[src/rtl/fetch_sequencer_if.sv]
// Bundle of every fetch_sequencer signal except clock and reset.
// Latency: none, wiring only.
// Backpressure: carried by mem_rdy (memory side) and instr_ack (decoder side).
`ifndef DATA_WIDTH
`define DATA_WIDTH 8
`endif

interface fetch_sequencer_if #(
   parameter int DATA_WIDTH = `DATA_WIDTH
);
   localparam int ADDR_WIDTH = 2 * DATA_WIDTH;

   // memory read side
   logic                  halt;
   logic [DATA_WIDTH-1:0] mem_data;
   logic                  mem_rdy;
   logic                  mem_rd;

   // program-counter control
   logic                  pc_cs;
   logic                  pc_oe_a;
   logic                  pc_cnt_en;
   logic                  pc_we_l;
   logic                  pc_we_h;

   // shared data bus used to reload the PC
   logic [DATA_WIDTH-1:0] bus_out;
   logic                  bus_oe;

   // decoder handshake
   logic [DATA_WIDTH-1:0] ir;
   logic [ADDR_WIDTH-1:0] operand;
   logic                  instr_valid;
   logic                  instr_ack;
   logic                  jump_req;
   logic [ADDR_WIDTH-1:0] jump_addr;

   // sequencer side
   modport master (
      input  halt, mem_data, mem_rdy, instr_ack, jump_req, jump_addr,
      output mem_rd, pc_cs, pc_oe_a, pc_cnt_en, pc_we_l, pc_we_h,
             bus_out, bus_oe, ir, operand, instr_valid
   );

   // memory / PC / decoder side
   modport slave (
      output halt, mem_data, mem_rdy, instr_ack, jump_req, jump_addr,
      input  mem_rd, pc_cs, pc_oe_a, pc_cnt_en, pc_we_l, pc_we_h,
             bus_out, bus_oe, ir, operand, instr_valid
   );
endinterface

[src/rtl/fetch_sequencer.sv]
// Instruction fetch: reads opcode + 0..2 operand bytes at the PC, hands them to the decoder, reloads PC on jumps.
// Latency: one cycle per byte once mem_rdy is high; instr_valid rises the cycle after the last byte capture.
// Backpressure: read states stall while mem_rdy=0; HOLD stalls until instr_ack; halt blocks new opcode fetches.
`ifndef DATA_WIDTH
`define DATA_WIDTH 8
`endif

module fetch_sequencer #(
   parameter int DATA_WIDTH = `DATA_WIDTH
) (
   input  logic              clk,
   input  logic              reset,
   fetch_sequencer_if.master fs
);
   localparam int ADDR_WIDTH = 2 * DATA_WIDTH;

   localparam logic [2:0] FETCH_OP = 3'd0;
   localparam logic [2:0] FETCH_LO = 3'd1;
   localparam logic [2:0] FETCH_HI = 3'd2;
   localparam logic [2:0] HOLD     = 3'd3;
   localparam logic [2:0] JUMP_L   = 3'd4;
   localparam logic [2:0] JUMP_H   = 3'd5;

   logic [2:0]            state;
   logic [2:0]            state_nxt;
   logic [DATA_WIDTH-1:0] ir_q;
   logic [ADDR_WIDTH-1:0] operand_q;
   logic [ADDR_WIDTH-1:0] target_q;
   logic                  valid_q;

   logic                  rd_active;
   logic                  byte_take;
   logic                  load_l;
   logic                  load_h;

   // Strobe decode; everything is forced low while reset is held so the PC
   // and bus see a quiet controller for the whole reset window.
   always_comb begin
      rd_active = 1'b0;
      case (state)
         FETCH_OP: rd_active = !fs.halt;
         FETCH_LO: rd_active = 1'b1;
         FETCH_HI: rd_active = 1'b1;
         default:  rd_active = 1'b0;
      endcase
      rd_active = rd_active && !reset;
      byte_take = rd_active && fs.mem_rdy;
      load_l    = (state == JUMP_L) && !reset;
      load_h    = (state == JUMP_H) && !reset;
   end

   assign fs.mem_rd      = rd_active;
   assign fs.pc_oe_a     = rd_active;
   assign fs.pc_cnt_en   = byte_take;
   assign fs.pc_we_l     = load_l;
   assign fs.pc_we_h     = load_h;
   assign fs.pc_cs       = rd_active | load_l | load_h;
   assign fs.bus_oe      = load_l | load_h;
   assign fs.bus_out     = load_l ? target_q[DATA_WIDTH-1:0] :
                           load_h ? target_q[ADDR_WIDTH-1:DATA_WIDTH] : '0;
   assign fs.ir          = ir_q;
   assign fs.operand     = operand_q;
   assign fs.instr_valid = valid_q;

   // Next-state: operand count comes from the opcode byte on the bus in
   // FETCH_OP (it is not registered yet) and from ir_q afterwards.
   always_comb begin
      state_nxt = state;
      case (state)
         FETCH_OP: if (byte_take)
                      state_nxt = (fs.mem_data[DATA_WIDTH-1:DATA_WIDTH-2] == 2'b00) ? HOLD : FETCH_LO;
         FETCH_LO: if (byte_take)
                      state_nxt = (ir_q[DATA_WIDTH-1:DATA_WIDTH-2] == 2'b01) ? HOLD : FETCH_HI;
         FETCH_HI: if (byte_take)
                      state_nxt = HOLD;
         HOLD:     if (fs.instr_ack)
                      state_nxt = fs.jump_req ? JUMP_L : FETCH_OP;
         JUMP_L:   state_nxt = JUMP_H;
         JUMP_H:   state_nxt = FETCH_OP;
         default:  state_nxt = FETCH_OP;
      endcase
   end

   // State register and registered valid, which is high exactly while in HOLD.
   always_ff @(posedge clk) begin
      if (reset) begin
         state   <= FETCH_OP;
         valid_q <= 1'b0;
      end else begin
         state   <= state_nxt;
         valid_q <= (state_nxt == HOLD);
      end
   end

   // Byte capture and jump-target latch; reset drops any partial instruction.
   always_ff @(posedge clk) begin
      if (reset) begin
         ir_q      <= '0;
         operand_q <= '0;
         target_q  <= '0;
      end else begin
         if (byte_take) begin
            case (state)
               FETCH_OP: begin
                  ir_q      <= fs.mem_data;
                  operand_q <= '0;
               end
               FETCH_LO: operand_q[DATA_WIDTH-1:0]          <= fs.mem_data;
               FETCH_HI: operand_q[ADDR_WIDTH-1:DATA_WIDTH] <= fs.mem_data;
               default:  ;
            endcase
         end
         if ((state == HOLD) && fs.instr_ack && fs.jump_req)
            target_q <= fs.jump_addr;
      end
   end
endmodule

[src/flat_wrapper.sv]
// flat-port wrapper written by rule: the top's interface ports become plain ports
module fetch_sequencer_flat 
#(
   parameter int DATA_WIDTH = `DATA_WIDTH
)
  (clk, reset, fs_halt, fs_mem_data, fs_mem_rdy, fs_instr_ack, fs_jump_req, fs_jump_addr, fs_mem_rd, fs_pc_cs, fs_pc_oe_a, fs_pc_cnt_en, fs_pc_we_l, fs_pc_we_h, fs_bus_out, fs_bus_oe, fs_ir, fs_operand, fs_instr_valid);
  fetch_sequencer_if #(.DATA_WIDTH(DATA_WIDTH)) fs_i ();
  input  logic clk;
  input  logic reset;
  input wire logic [$bits(fs_i.halt)-1:0] fs_halt;
  input wire logic [$bits(fs_i.mem_data)-1:0] fs_mem_data;
  input wire logic [$bits(fs_i.mem_rdy)-1:0] fs_mem_rdy;
  input wire logic [$bits(fs_i.instr_ack)-1:0] fs_instr_ack;
  input wire logic [$bits(fs_i.jump_req)-1:0] fs_jump_req;
  input wire logic [$bits(fs_i.jump_addr)-1:0] fs_jump_addr;
  output wire logic [$bits(fs_i.mem_rd)-1:0] fs_mem_rd;
  output wire logic [$bits(fs_i.pc_cs)-1:0] fs_pc_cs;
  output wire logic [$bits(fs_i.pc_oe_a)-1:0] fs_pc_oe_a;
  output wire logic [$bits(fs_i.pc_cnt_en)-1:0] fs_pc_cnt_en;
  output wire logic [$bits(fs_i.pc_we_l)-1:0] fs_pc_we_l;
  output wire logic [$bits(fs_i.pc_we_h)-1:0] fs_pc_we_h;
  output wire logic [$bits(fs_i.bus_out)-1:0] fs_bus_out;
  output wire logic [$bits(fs_i.bus_oe)-1:0] fs_bus_oe;
  output wire logic [$bits(fs_i.ir)-1:0] fs_ir;
  output wire logic [$bits(fs_i.operand)-1:0] fs_operand;
  output wire logic [$bits(fs_i.instr_valid)-1:0] fs_instr_valid;
  assign fs_i.halt = fs_halt;
  assign fs_i.mem_data = fs_mem_data;
  assign fs_i.mem_rdy = fs_mem_rdy;
  assign fs_i.instr_ack = fs_instr_ack;
  assign fs_i.jump_req = fs_jump_req;
  assign fs_i.jump_addr = fs_jump_addr;
  assign fs_mem_rd = fs_i.mem_rd;
  assign fs_pc_cs = fs_i.pc_cs;
  assign fs_pc_oe_a = fs_i.pc_oe_a;
  assign fs_pc_cnt_en = fs_i.pc_cnt_en;
  assign fs_pc_we_l = fs_i.pc_we_l;
  assign fs_pc_we_h = fs_i.pc_we_h;
  assign fs_bus_out = fs_i.bus_out;
  assign fs_bus_oe = fs_i.bus_oe;
  assign fs_ir = fs_i.ir;
  assign fs_operand = fs_i.operand;
  assign fs_instr_valid = fs_i.instr_valid;
  fetch_sequencer #(.DATA_WIDTH(DATA_WIDTH)) u_core (.clk(clk), .reset(reset), .fs(fs_i));
endmodule
[config.mk]
export PLATFORM = ihp-sg13g2
export DESIGN_NAME = fetch_sequencer_flat
export DESIGN_NICKNAME = d
export VERILOG_FILES = /design/src/rtl/fetch_sequencer_if.sv /design/src/rtl/fetch_sequencer.sv /design/src/flat_wrapper.sv
export SDC_FILE = /design/constraint.sdc
export NUM_CORES = 1
export LEC_CHECK = 0
export BUFFER_PORTS_ARGS = -buffer_cell sg13g2_buf_2
export CAP_MARGIN = 20
export CORE_ASPECT_RATIO = 1.25
export CORE_MARGIN = 22
export CORE_UTILIZATION = 45
export CTS_CLUSTER_SIZE = 5
export DETAILED_ROUTE_END_ITERATION = 10
export PLACE_DENSITY = 0.72
export SYNTH_ARGS = -nofsm -noshare
export SYNTH_HDL_FRONTEND = slang
export SYNTH_SLANG_ARGS = --single-unit
[constraint.sdc]
create_clock -name clk -period 1.2 [get_ports clk]
set_input_delay 0.36 -clock clk [delete_from_list [all_inputs] [get_ports clk]]
set_output_delay 0.36 -clock clk [all_outputs]
set_load 0.02 [all_outputs]
Word-level counts from Yosys, hierarchy flattened
Index checks and enable logic that the tools add are counted.
Widths: inputs -> output; s select.

storage, ports and cells
  flip-flop bits (word level) = 44
  logic and storage cells = 45
  output and inout port bits = 40

cells by class
  equality and inequality tests = 7
  bitwise operators = 3
  multiplexer cells = 13
  reduce and logical (&&, ||, !) cells = 16

operators with widths
  kind                count
  $pmux 8 s2          2
  $mux 8              2
  $mux 3              5
  $pmux 3 s5          1
  $eq 3x2->1 const B  3
  $eq 3x3->1 const B  2
  $logic_and 1x1->1   6
  $reduce_and 2->1    3
  $reduce_bool 2->1   2
  $eq 3x1->1 const B  1
  $logic_not 3->1     1
  $or 1x1->1          3
  $eq 2x1->1 const B  1
  $logic_not 1->1     2
  $logic_not 2->1     1
  $mux 2              1
  $pmux 1 s2          1
  $reduce_or 2->1     1
  $mux 1              1

Depth between registers and ports, before layout
Gate-level depths: netlist (run 1).

  depth in word-level cells = 8
  mapped depth = 7
  depth with buffers taken out = 4

Worst setup path before layout (run 1)
OpenSTA, ideal clock, no wires.

  kind = input to output
  start point = input reset
  end point = output fs_pc_cnt_en
  path slack = -0.334 ns
  data required time = 0.840 ns
  cell stages on the path = 3
  arrival = 1.174 ns
  path through = buf_1 > nor4_1 > and2_1

on the way
  cells in the longest elaborated chain, start to end = 3

ends and longest elaborated chain
  element            line                   source
  start, declared    flat_wrapper.sv:9      input logic reset;
  $logic_not 1->1    fetch_sequencer.sv:46  rd_active = rd_active && !reset;
  $logic_and 1x1->1  fetch_sequencer.sv:46
  via fs_mem_rd      flat_wrapper.sv:16     output wire logic [$bits(fs_i.mem_rd)-1:0] fs_mem_rd;
  $logic_and 1x1->1  fetch_sequencer.sv:47  byte_take = rd_active && fs.mem_rdy;
  end, declared      flat_wrapper.sv:19     output wire logic [$bits(fs_i.pc_cnt_en)-1:0] fs_pc_cnt_en;

The timed path passes the listed nets, and every way through them passes these cells.

Worst setup path in the final report (run 1)
  start point = register u_core.state[0]
  end point = output fs_pc_cnt_en

on the way
  cells in the longest elaborated chain, start to end = 5

ends and longest elaborated chain
  element                                   line                   source
  start, declared                           fetch_sequencer.sv:24  logic [2:0] state;
  start signal, assigned                    fetch_sequencer.sv:90  state <= state_nxt;
  $eq 3x1->1 or $eq 3x2->1 (tied branches)  fetch_sequencer.sv:40  case (state)
  $reduce_or 2->1 (no line)                 -
  $pmux 1 s2 *                              fetch_sequencer.sv:40
  $logic_and 1x1->1 *                       fetch_sequencer.sv:46
  $logic_and 1x1->1 *                       fetch_sequencer.sv:47

Mark *: on every way between the ends. The rest lies on a longest branch, timed or not.

==> results of run 1 <==
## cell type report
cell class | count | share of cell area [%]
Sequential cell | 44 | 39.34
Multi-Input combinational cell | 170 | 29.19
Timing Repair Buffer | 107 | 21.36
Tie cell | 44 | 5.818
Clock buffer | 9 | 2.380
Inverter | 13 | 1.521
Clock inverter | 4 | 0.3967
## synth_stat cells
master           count
sg13g2_nand2_2       1
sg13g2_nor4_1        1
sg13g2_and4_1        1
sg13g2_a21o_1       10
sg13g2_nor2b_1       4
sg13g2_a21oi_1      35
sg13g2_nand2_1      60
sg13g2_or2_1         1
sg13g2_a221oi_1      1
sg13g2_buf_1         8
sg13g2_tiehi         1
sg13g2_a22oi_1       2
sg13g2_or3_1         1
sg13g2_nand4_1       1
sg13g2_buf_16        1
sg13g2_nor2b_2       1
sg13g2_inv_1        13
sg13g2_buf_8         2
sg13g2_and2_2        1
sg13g2_nor4_2        3
sg13g2_buf_2         5
sg13g2_nand2b_1      3
sg13g2_nor3_1        1
sg13g2_and2_1       19
sg13g2_o21ai_1      10
sg13g2_nor2_1       14
sg13g2_dfrbpq_1     44
## per-stage QoR
| step | instance area [µm²] | setup TNS [ns] |
|---|---|---|
| finish | 5489 | -1.085 |
| global route | 5489 | -2.338 |
| CTS | 5467 | -1.291 |
| detailed placement | 5064 | -1.210 |
| global placement | 5064 | -0.9616 |
| floorplan | 4309 | -0.1148 |
## repair_timing
item                       CTS  global route
gates cloned                 0             0
resized for setup           27             2
setup endpoints to repair   15            29
hold buffers                 0             0
setup buffers                5             2
pin swaps                    8             1
## sequential cells by signal, summed over array words and instances, names as in the netlist
register and cells:
u_core.target_q 16, u_core.fs.instr_valid 1, u_core.fs.operand 16, u_core.fs.ir 8, u_core.state 3
## power by group
group / switching (mW) / internal [mW]
Combinational: 0.128 / 0.107
Sequential: 0.00966 / 2.01
Clock: 0.327 / 0.285
Total: 0.465 / 2.40
## routing by layer
metal	part of all wire [%]	GRT usage [%]	wire length [µm]	vias up
Metal1	-	-	-	1078
Metal2	56	17.16	4739	843
Metal3	42	9.500	3591	26
Metal4	1.5	0	128	0
Metal5	0	0	0	-
## kinds of logic after synthesis
family	Yosys count
AND/OR/NAND/NOR	112
AO/OA/AOI/OAI	58
flip-flops	44
buffers and inverters	29
other	1
## placed cells by master, fill, tap and decap left out
master	instances
sg13g2_and4_2	1
sg13g2_nand2_1	59
sg13g2_inv_1	16
sg13g2_a221oi_1	1
sg13g2_nand2b_1	3
sg13g2_inv_8	1
sg13g2_and2_2	2
sg13g2_buf_4	10
sg13g2_nand4_1	1
sg13g2_nor3_1	1
sg13g2_buf_1	24
sg13g2_buf_8	14
sg13g2_nor2_2	11
sg13g2_o21ai_1	10
sg13g2_a21oi_2	6
sg13g2_nor2b_2	1
sg13g2_and2_1	18
sg13g2_or3_1	1
sg13g2_buf_2	67
sg13g2_or2_1	1
sg13g2_buf_16	1
sg13g2_tiehi	44
sg13g2_a21oi_1	29
sg13g2_nor2b_1	4
sg13g2_nor4_2	4
sg13g2_nand2_2	2
sg13g2_dfrbpq_2	2
sg13g2_a21o_1	10
sg13g2_nor2_1	3
sg13g2_dfrbpq_1	42
sg13g2_a22oi_1	2
## final timing paths
path	to	slack (ns)
worst max register to register	u_core.target_q[15]	0.08
worst min register to register	u_core.fs.operand[2]	0.30
worst max-delay path	fs_pc_cnt_en	-0.11
worst min-delay path	u_core.target_q[13]	0.29
## tightest hold or removal path: stages
cell            delay (ns)
sg13g2_buf_2          0.06
sg13g2_nand2_1        0.03
sg13g2_a21oi_1        0.05
==> metrics.md, run 1 <==
| Metric | Value |
|---|---|
| Total of fill cells in the finished design | `461` |
| Top cell family by delay on the critical path | `simple AND/OR/NAND/NOR gates` |
| Inserted Diodes | `0` |
| Largest net degree at the start of global routing | `9` |
| Tapcell count | `0` |
| Die Y-Extent | `148.6 µm` |
| Static Leakage | `217.9 nW` |
| Critical Path Source | `u_core.state[0]` |
| Total grt overflow | `0` |
| Total detailed-routing wirelength | `8458 µm` |
| Number of standard cells after synthesis | `244` |
| Post-synthesis register bit count | `44` |
| Total number of nets in the final design | `419` |
| Max-slew violations | `0` |
| Max-cap violations | `0` |
| XOR/XNOR Fraction of Synth Area | `0%` |
| Power per cell area | `522.4 mW/mm²` |
| Dominant combinational cell family by area after synthesis | `simple AND/OR/NAND/NOR gates` |
| Non-filler instance count after layout | `391` |
| Footprint of the multi-input gates | `0.001602 mm²` |
| List of cells traversed by the critical path | `nor2_2, and2_1, nor4_2, and2_2, buf_8` |
| Final period utilization | `109.2%` |
| Via-per-instance ratio | `4.980` |
| Distinct cell type count of the synthesized netlist | `27` |
| Full die area | `0.01898 mm²` |
| Cell at the root of the clock tree | `sg13g2_buf_4` |
| Clock H-tree levels | `3` |
| Compound-gate portion of the synthesized area | `14.50%` |
| Global-route wire length before repair | `13250 µm` |
| Final core utilization | `64.39%` |
| Failing checks | `setup timing` |
| Max rail drop VDD | `5.029 mV` |
| Global placer's final weighted congestion | `0.5425` |
| Vias in the first global route | `2085` |
| Number of cells traversed by the worst register-to-register path | `6` |
| Number of clock sinks seen by CTS | `44` |
| Post-synthesis instance area | `0.003941 mm²` |
| Crit-path slowest cell | `sg13g2_dfrbpq_2` |
| Number of antenna violations at the first check in global routing | `0` |
| Largest area contributor in the synthesized netlist | `sg13g2_dfrbpq_1` |
| Total stage count of the critical path | `5` |
| Proportion of netlist area held by the largest area contributor | `54.70%` |
| P&R area growth vs syn | `39.27%` |
| Maximum buffer depth of the clock tree | `2` |
| Worst slew slack as a fraction of its limit | `92.20%` |
| Clock input transition at the sequential cells of the worst setup and hold paths | `0.05 ns` |
| Total global routing track utilization | `6.430%` |
| Peak clock frequency supported by timing | `763.0 MHz` |
| Violation count after the first detailed-route iteration | `98` |
| Dpl cells | `371` |
| Sequential cell area | `0.002159 mm²` |
| Fin. Hold Viols | `0` |
| Number of nets with antenna violations after detailed routing | `0` |
| TritonCTS clock tree | `done` |
| Pins over their fanout limit | `0` |
| Worst-skew pair later-pin latency | `0.23 ns` |
| Unrepaired setup endpoints after global routing | `yes` |
| Starting density of the core | `46.23%` |
| Sequential cell area fraction in the yosys report | `54.70%` |
| Data required time of the worst path | `0.84 ns` |
| Yosys synthesis warning count | `1` |
| Result of the run | `finished, violations left` |
| Arrival time of the worst setup path | `0.95 ns` |
| Fraction of layout instances using a drive strength above 1 | `31.20%` |
| Worst Hold Class | `primary input to register` |
| Final setup skew | `0.005527 ns` |
| Simple-gate portion of the synthesized area | `23.85%` |
| Max FO, Critical Path | `4` |
| Sort of element at the start of the critical path | `register` |
| Largest stage delay on the critical path | `0.22 ns` |
| Standard-cell row count | `27` |
| Final worst hold slack | `0.2946 ns` |
| Worst Setup Slack, final | `-0.1106 ns` |
| TritonCTS buffer count | `9` |
| Startpoint of the worst hold path | `fs_jump_addr[13]` |
| Number of placed I/O pins | `70` |
| Total of endpoints with negative setup slack in the final report | `15` |
| Total chip power | `2.867 mW` |
| Count of buffers from port buffering | `69` |
| Routed wirelength normalized by instance count | `21.63 µm` |
| Core Region | `0.008524 mm²` |
| Worst reg2reg path startpoint | `u_core.state[0]` |
| Critical setup path kind | `register to output port` |
| Average footprint of a synthesized cell | `16.15 µm²` |
| Post-Place Worst Slack | `-0.06089 ns` |
| Transition time at the pin with the least slew margin | `0.1956 ns` |
| Min cycle time layout | `1.311 ns` |
| Via count | `1947` |
| Final routed DRC violation total | `0` |
| CP bufs+invs | `1` |
| Kind of end point of the critical path | `output port` |
| Multiplexer share of the synthesized area | `0%` |
| Dominant cells by area after synthesis | `sg13g2_dfrbpq_1 (55%), sg13g2_nand2_1 (11%), sg13g2_a21oi_1 (8.1%)` |
| Number of cells on the worst hold path | `3` |
| Number of detailed-routing iterations run before antenna repair | `4` |
| DPL Wire Length | `6709 µm` |
| Die extent in x | `127.7 µm` |
Power figures use the tool's default switching activity.
==> run 2: changes to the inputs <==
--- a/config.mk
+++ b/config.mk
@@ -13,6 +13,7 @@
 export CTS_CLUSTER_SIZE = 5
 export DETAILED_ROUTE_END_ITERATION = 10
 export PLACE_DENSITY = 0.72
+export RECOVER_POWER = 100
 export SYNTH_ARGS = -nofsm -noshare
 export SYNTH_HDL_FRONTEND = slang
 export SYNTH_SLANG_ARGS = --single-unit
==> constraint.sdc (replaced) <==
create_clock -name clk -period 1.2 [get_ports clk]
set_input_delay 0.36 -clock clk [delete_from_list [all_inputs] [get_ports clk]]
set_output_delay 0.36 -clock clk [all_outputs]
set_load 0.05 [all_outputs]
==> run 2 against run 1 <==
  * The run still ends with setup timing unresolved
  * Clock skew is 0.00069 ns lower
  * Flip-flop and latch count stayed put
  * Die area stayed put
==> metrics.md, run 2 (synthesis gave the netlist of run 1 again) <==
| Metric | Value |
|---|---|
| Number of placed I/O pins | `70` |
| Via count | `1994` |
| Static Leakage | `218.6 nW` |
| Number of cells on the worst hold path | `2` |
| Critical setup path kind | `register to output port` |
| Startpoint of the worst hold path | `u_core.fs.operand[1]` |
| Total grt overflow | `0` |
| Largest net degree at the start of global routing | `9` |
| Peak clock frequency supported by timing | `742.2 MHz` |
| Global placer's final weighted congestion | `0.5261` |
| Final period utilization | `112.3%` |
| Max-cap violations | `0` |
| Inserted Diodes | `0` |
| Worst reg2reg path startpoint | `u_core.state[0]` |
| Worst slew slack as a fraction of its limit | `90.51%` |
| Most repeated library cell on the critical path | `sg13g2_and2_2` |
| Routed wirelength normalized by instance count | `22.31 µm` |
| Die Y-Extent | `148.6 µm` |
| Final worst hold slack | `0.2988 ns` |
| List of cells traversed by the critical path | `and2_2, nor4_2, and2_2, buf_8` |
| Most frequent standard cell in the layout excluding fill and tap cells | `sg13g2_nand2_1` |
| DPL Wire Length | `6914 µm` |
| Violation count after the first detailed-route iteration | `101` |
| Reg2Reg Setup Slack | `0.12 ns` |
| Number of antenna violations at the first check in global routing | `0` |
| Standard-cell row count | `27` |
| Fin. Hold Viols | `0` |
| Power per cell area | `518.0 mW/mm²` |
| Max rail drop VDD | `3.397 mV` |
| Cell at the root of the clock tree | `sg13g2_buf_4` |
| Vias in the first global route | `2080` |
| TritonCTS clock tree | `done` |
| Max FO, Critical Path | `4` |
| Global-route wire length before repair | `13340 µm` |
| Kind of end point of the critical path | `output port` |
| Total chip power | `2.892 mW` |
| Total detailed-routing wirelength | `8700 µm` |
| Die extent in x | `127.7 µm` |
| Number of cells traversed by the worst register-to-register path | `6` |
| Failing checks | `setup timing` |
| Total of fill cells in the finished design | `444` |
| Full die area | `0.01898 mm²` |
| Final setup skew | `0.004834 ns` |
| Worst Hold Class | `register to register` |
| Max-slew violations | `0` |
| Data required time of the worst path | `0.84 ns` |
| Crit-path slowest cell | `sg13g2_dfrbpq_2` |
| Commonest cells after routing, fill and taps aside | `sg13g2_nand2_1 (59), sg13g2_buf_1 (46), sg13g2_tiehi (44)` |
| TritonCTS buffer count | `9` |
| Number of clock sinks seen by CTS | `44` |
| Arrival time of the worst setup path | `0.99 ns` |
| P&R area growth vs syn | `41.67%` |
| Pins over their fanout limit | `0` |
| Maximum buffer depth of the clock tree | `2` |
| Via-per-instance ratio | `5.113` |
| Total of endpoints with negative setup slack in the final report | `15` |
| Total number of nets in the final design | `418` |
| Count of buffers from port buffering | `69` |
| Largest stage delay on the critical path | `0.21 ns` |
| Clock input transition at the sequential cells of the worst setup and hold paths | `0.05 ns` |
| Number of detailed-routing iterations run before antenna repair | `4` |
| Worst-skew pair later-pin latency | `0.23 ns` |
| Final routed DRC violation total | `0` |
| Fraction of layout instances using a drive strength above 1 | `25.64%` |
| Result of the run | `finished, violations left` |
| Tapcell count | `0` |
| Starting density of the core | `46.23%` |
| Core Region | `0.008524 mm²` |
| Number of nets with antenna violations after detailed routing | `0` |
| Worst Setup Slack, final | `-0.1473 ns` |
| Min cycle time layout | `1.347 ns` |
| Sort of element at the start of the critical path | `register` |
| Unrepaired setup endpoints after global routing | `yes` |
| Transition time at the pin with the least slew margin | `0.2379 ns` |
| Endpoint of the worst hold path | `u_core.fs.operand[1]` |
| Terminus of the critical flop-to-flop path | `u_core.fs.ir[1]` |
| Total global routing track utilization | `6.588%` |
| Clock H-tree levels | `3` |
[run 2: changes by cell type in the layout (fill, tap and decap cells not counted), sizes merged]
| cell | previous run | this run |
|---|---|---|
| buf | 116 | 115 |
[run 2: final cells by class]
class | count | area (µm²) | share of cell area (%)
clock buffers | 9 | 130.6 | 2.340
clock inverters | 4 | 21.77 | 0.3900
inverters | 13 | 88.91 | 1.592
multi-input cells | 170 | 1595 | 28.57
flip-flops and latches | 44 | 2161 | 38.71
tie cells | 44 | 319.3 | 5.720
repair buffers | 106 | 1266 | 22.68
[run 2: how the worst max path moves through the flow]
stage,from,to,slack (ns),cells past startpoint
6_report,u_core.state[0],fs_pc_cnt_en,-0.15,4
5_1_grt,u_core.state[1],fs_pc_cnt_en,-0.21,4
4_1_cts,u_core.state[1],fs_pc_cnt_en,-0.1,4
3_5_place_dp,fs_halt,fs_pc_cnt_en,-0.14,5
3_3_place_gp,fs_halt,fs_pc_cnt_en,-0.11,5
2_1_floorplan,fs_halt,fs_pc_cnt_en,-0.34,3
[run 2: what timing repair did]
| action | in CTS | in global routing |
|---|---|---|
| setup buffers | 4 | 5 |
| pin swaps | 11 | 10 |
| resized for setup | 44 | 13 |
| endpoints found under the setup margin | 15 | 26 |
| hold buffers | 0 | 0 |
[run 2: worst max-delay path, delay by kind of cell (launching register included)]
family	cells	cell delay (ns)
buffers and inverters	1	0.09
flip-flops	1	0.21
AND/OR/NAND/NOR	3	0.47
[run 2: metrics by stage]
stage / util (%) / setup TNS [ns] / setup slack (ns) / std cells / area, µm²
after detailed placement: 59.17 / -1.908 / -0.1392 / 370 / 5044
after global routing: 65.50 / -2.352 / -0.2100 / 390 / 5583
after floorplan: - / -1.507 / -0.3363 / 287 / 4331
after global placement: 59.17 / -1.423 / -0.1090 / 370 / 5044
final: 65.50 / -1.237 / -0.1473 / 390 / 5583
after CTS: 64.81 / -1.189 / -0.09701 / 387 / 5525
[run 2: report_power, final]
group	internal [mW]	switching (mW)
Sequential	2.01	0.00904
Clock	0.285	0.320
Combinational	0.108	0.159
Total	2.40	0.488
[run 2: per-layer routing]
layer | vias up | routed length [µm] | track usage (%)
Metal5 | - | 0 | 0
Metal4 | 0 | 238 | 0
Metal3 | 31 | 3548 | 9.119
Metal2 | 887 | 4914 | 18.38
Metal1 | 1076 | - | -
==> run 3: changes to the inputs <==
--- a/config.mk
+++ b/config.mk
@@ -10,10 +10,12 @@
 export CORE_ASPECT_RATIO = 1.25
 export CORE_MARGIN = 22
 export CORE_UTILIZATION = 45
+export CTS_BUF_LIST = sg13g2_buf_16
 export CTS_CLUSTER_SIZE = 5
 export DETAILED_ROUTE_END_ITERATION = 10
-export PLACE_DENSITY = 0.72
+export PLACE_DENSITY = 0.69
 export RECOVER_POWER = 100
+export SETUP_SLACK_MARGIN = 0.15
 export SYNTH_ARGS = -nofsm -noshare
 export SYNTH_HDL_FRONTEND = slang
 export SYNTH_SLANG_ARGS = --single-unit
==> constraint.sdc (replaced) <==
create_clock -name clk -period 1.58 [get_ports clk]
set_input_delay 0.474 -clock clk [delete_from_list [all_inputs] [get_ports clk]]
set_output_delay 0.474 -clock clk [all_outputs]
set_load 0.05 [all_outputs]
==> run 3 against run 2 <==
  * The flow now finishes without violations
  * Clock skew down 0.0014 ns
  * Largest cell class unchanged
  * Flip-flop and latch count did not move
  * Via count shrank 7.3%
  * Largest power group unchanged
  * Utilization is 1.5 points lower
  * First-iteration DRC count is 2.0% higher
  * Register-to-register slack gained 0.26 ns
==> metrics.md, run 3 (synthesis gave the netlist of run 1 again) <==
| Metric | Value |
|---|---|
| Via-per-instance ratio | `4.931` |
| Static Leakage | `220.6 nW` |
| Peak clock frequency supported by timing | `665.1 MHz` |
| Global placer's final weighted congestion | `0.5113` |
| Clock H-tree levels | `3` |
| Final routed DRC violation total | `0` |
| TritonCTS clock tree | `done` |
| Via count | `1849` |
| Min cycle time layout | `1.504 ns` |
| Max-cap violations | `0` |
| Cell at the root of the clock tree | `sg13g2_buf_16` |
| Count of buffers from port buffering | `69` |
| Final setup skew | `0.003434 ns` |
| Total detailed-routing wirelength | `8236 µm` |
| Number of hold buffers added after cts | `0` |
| Inserted Diodes | `0` |
| Most frequent standard cell in the layout excluding fill and tap cells | `sg13g2_nand2_1` |
| Critical setup path kind | `primary input to output port` |
| Non-filler instance count after layout | `375` |
| DPL Wire Length | `6630 µm` |
| Die extent in x | `127.7 µm` |
| Max FO, Critical Path | `3` |
| Number of nets with antenna violations after detailed routing | `0` |
| Number of clock sinks seen by CTS | `44` |
| Data required time of the worst path | `1.11 ns` |
| Total grt overflow | `0` |
| Worst slew slack as a fraction of its limit | `84.70%` |
| Core Region | `0.008524 mm²` |
| Worst Hold Class | `register to register` |
| Starting density of the core | `46.23%` |
| Clock input transition at the sequential cells of the worst setup and hold paths | `0.02 ns` |
| Number of antenna violations at the first check in global routing | `0` |
| Total number of nets in the final design | `403` |
| Final core utilization | `63.98%` |
| Global-route wire length before repair | `12720 µm` |
| Final worst hold slack | `0.2950 ns` |
| Total global routing track utilization | `6.310%` |
| Die Y-Extent | `148.6 µm` |
| Sort of element at the start of the critical path | `primary input` |
| Standard-cell row count | `27` |
| Worst-skew pair later-pin latency | `0.16 ns` |
| Vias in the first global route | `1955` |
| DP Area | `0.004908 mm²` |
| Power per cell area | `532.0 mW/mm²` |
| Arrival time of the worst setup path | `1.03 ns` |
| Number of placed I/O pins | `70` |
| Fin. Hold Viols | `0` |
| Post-route cell area | `0.005454 mm²` |
| Unrepaired setup endpoints after global routing | `yes` |
| Max rail drop VDD | `3.677 mV` |
| Full die area | `0.01898 mm²` |
| Final period utilization | `95.16%` |
| Number of detailed-routing iterations run before antenna repair | `4` |
| Dpl cells | `361` |
| TritonCTS buffer count | `9` |
| Total chip power | `2.901 mW` |
| Fraction of layout instances using a drive strength above 1 | `20.53%` |
| Kind of end point of the critical path | `output port` |
| Largest net degree at the start of global routing | `9` |
| Pins over their fanout limit | `0` |
| Maximum buffer depth of the clock tree | `2` |
| Routed wirelength normalized by instance count | `21.96 µm` |
| Violation count after the first detailed-route iteration | `103` |
| P&R area growth vs syn | `38.40%` |
| Transition time at the pin with the least slew margin | `0.3837 ns` |
| Total of endpoints with negative setup slack in the final report | `0` |
| Post-Place Worst Slack | `0.03864 ns` |
| Worst Setup Slack, final | `0.07649 ns` |
| Result of the run | `finished, final reports clean` |
| Max-slew violations | `0` |
| Tapcell count | `0` |
| Total negative slack for setup checks | `0 ns` |
| Commonest cells after routing, fill and taps aside | `sg13g2_nand2_1 (59), sg13g2_buf_1 (44), sg13g2_tiehi (44)` |
run 3: changes by cell type in the layout (fill, tap and decap cells not counted), sizes merged:
cell	previous run	this run
buf	115	100
run 3: layout make-up:
| cell class | instances | area (µm²) |
|---|---|---|
| Clock buffer | 9 | 408.2 |
| Clock inverter | 4 | 21.77 |
| Fill cell | 473 | 3070 |
| Inverter | 13 | 74.39 |
| Multi-Input combinational cell | 170 | 1562 |
| Sequential cell | 44 | 2157 |
| Tie cell | 44 | 319.3 |
| Timing Repair Buffer | 91 | 910.8 |
run 3: power breakdown:
part | internal [mW] | switching (mW)
registers | 1.53 | 0.00736
logic | 0.0656 | 0.113
clock network | 0.834 | 0.347
run 3: timing repair:
item | in CTS | in global routing
pin swaps | 3 | 0
resized for setup | 37 | 4
setup endpoints to repair | 15 | 14
setup buffers | 1 | 0
run 3: path summary, 6_finish.rpt:
kind,start,end,slack (ns),depth (start not counted)
max,fs_halt,fs_pc_cnt_en,0.08,5
min,u_core.fs.operand[5],u_core.fs.operand[5],0.29,2
min reg2reg,u_core.fs.operand[5],u_core.fs.operand[5],0.29,2
max reg2reg,u_core.state[0],u_core.target_q[14],0.38,5
run 3: worst max-delay path, cell delays in order:
cell           delay (ns)
sg13g2_buf_16        0.06
sg13g2_and2_1        0.07
sg13g2_nor4_2        0.14
sg13g2_and2_2        0.15
sg13g2_buf_2         0.14
run 3: per-layer routing:
| metal | up-vias | track usage (%) | routed length [µm] |
|---|---|---|---|
| Metal2 | 782 | 17.23 | 4743 |
| Metal4 | 0 | 0 | 118 |
| Metal1 | 1044 | - | - |
| Metal3 | 23 | 9.023 | 3374 |
| Metal5 | - | 0 | 0 |
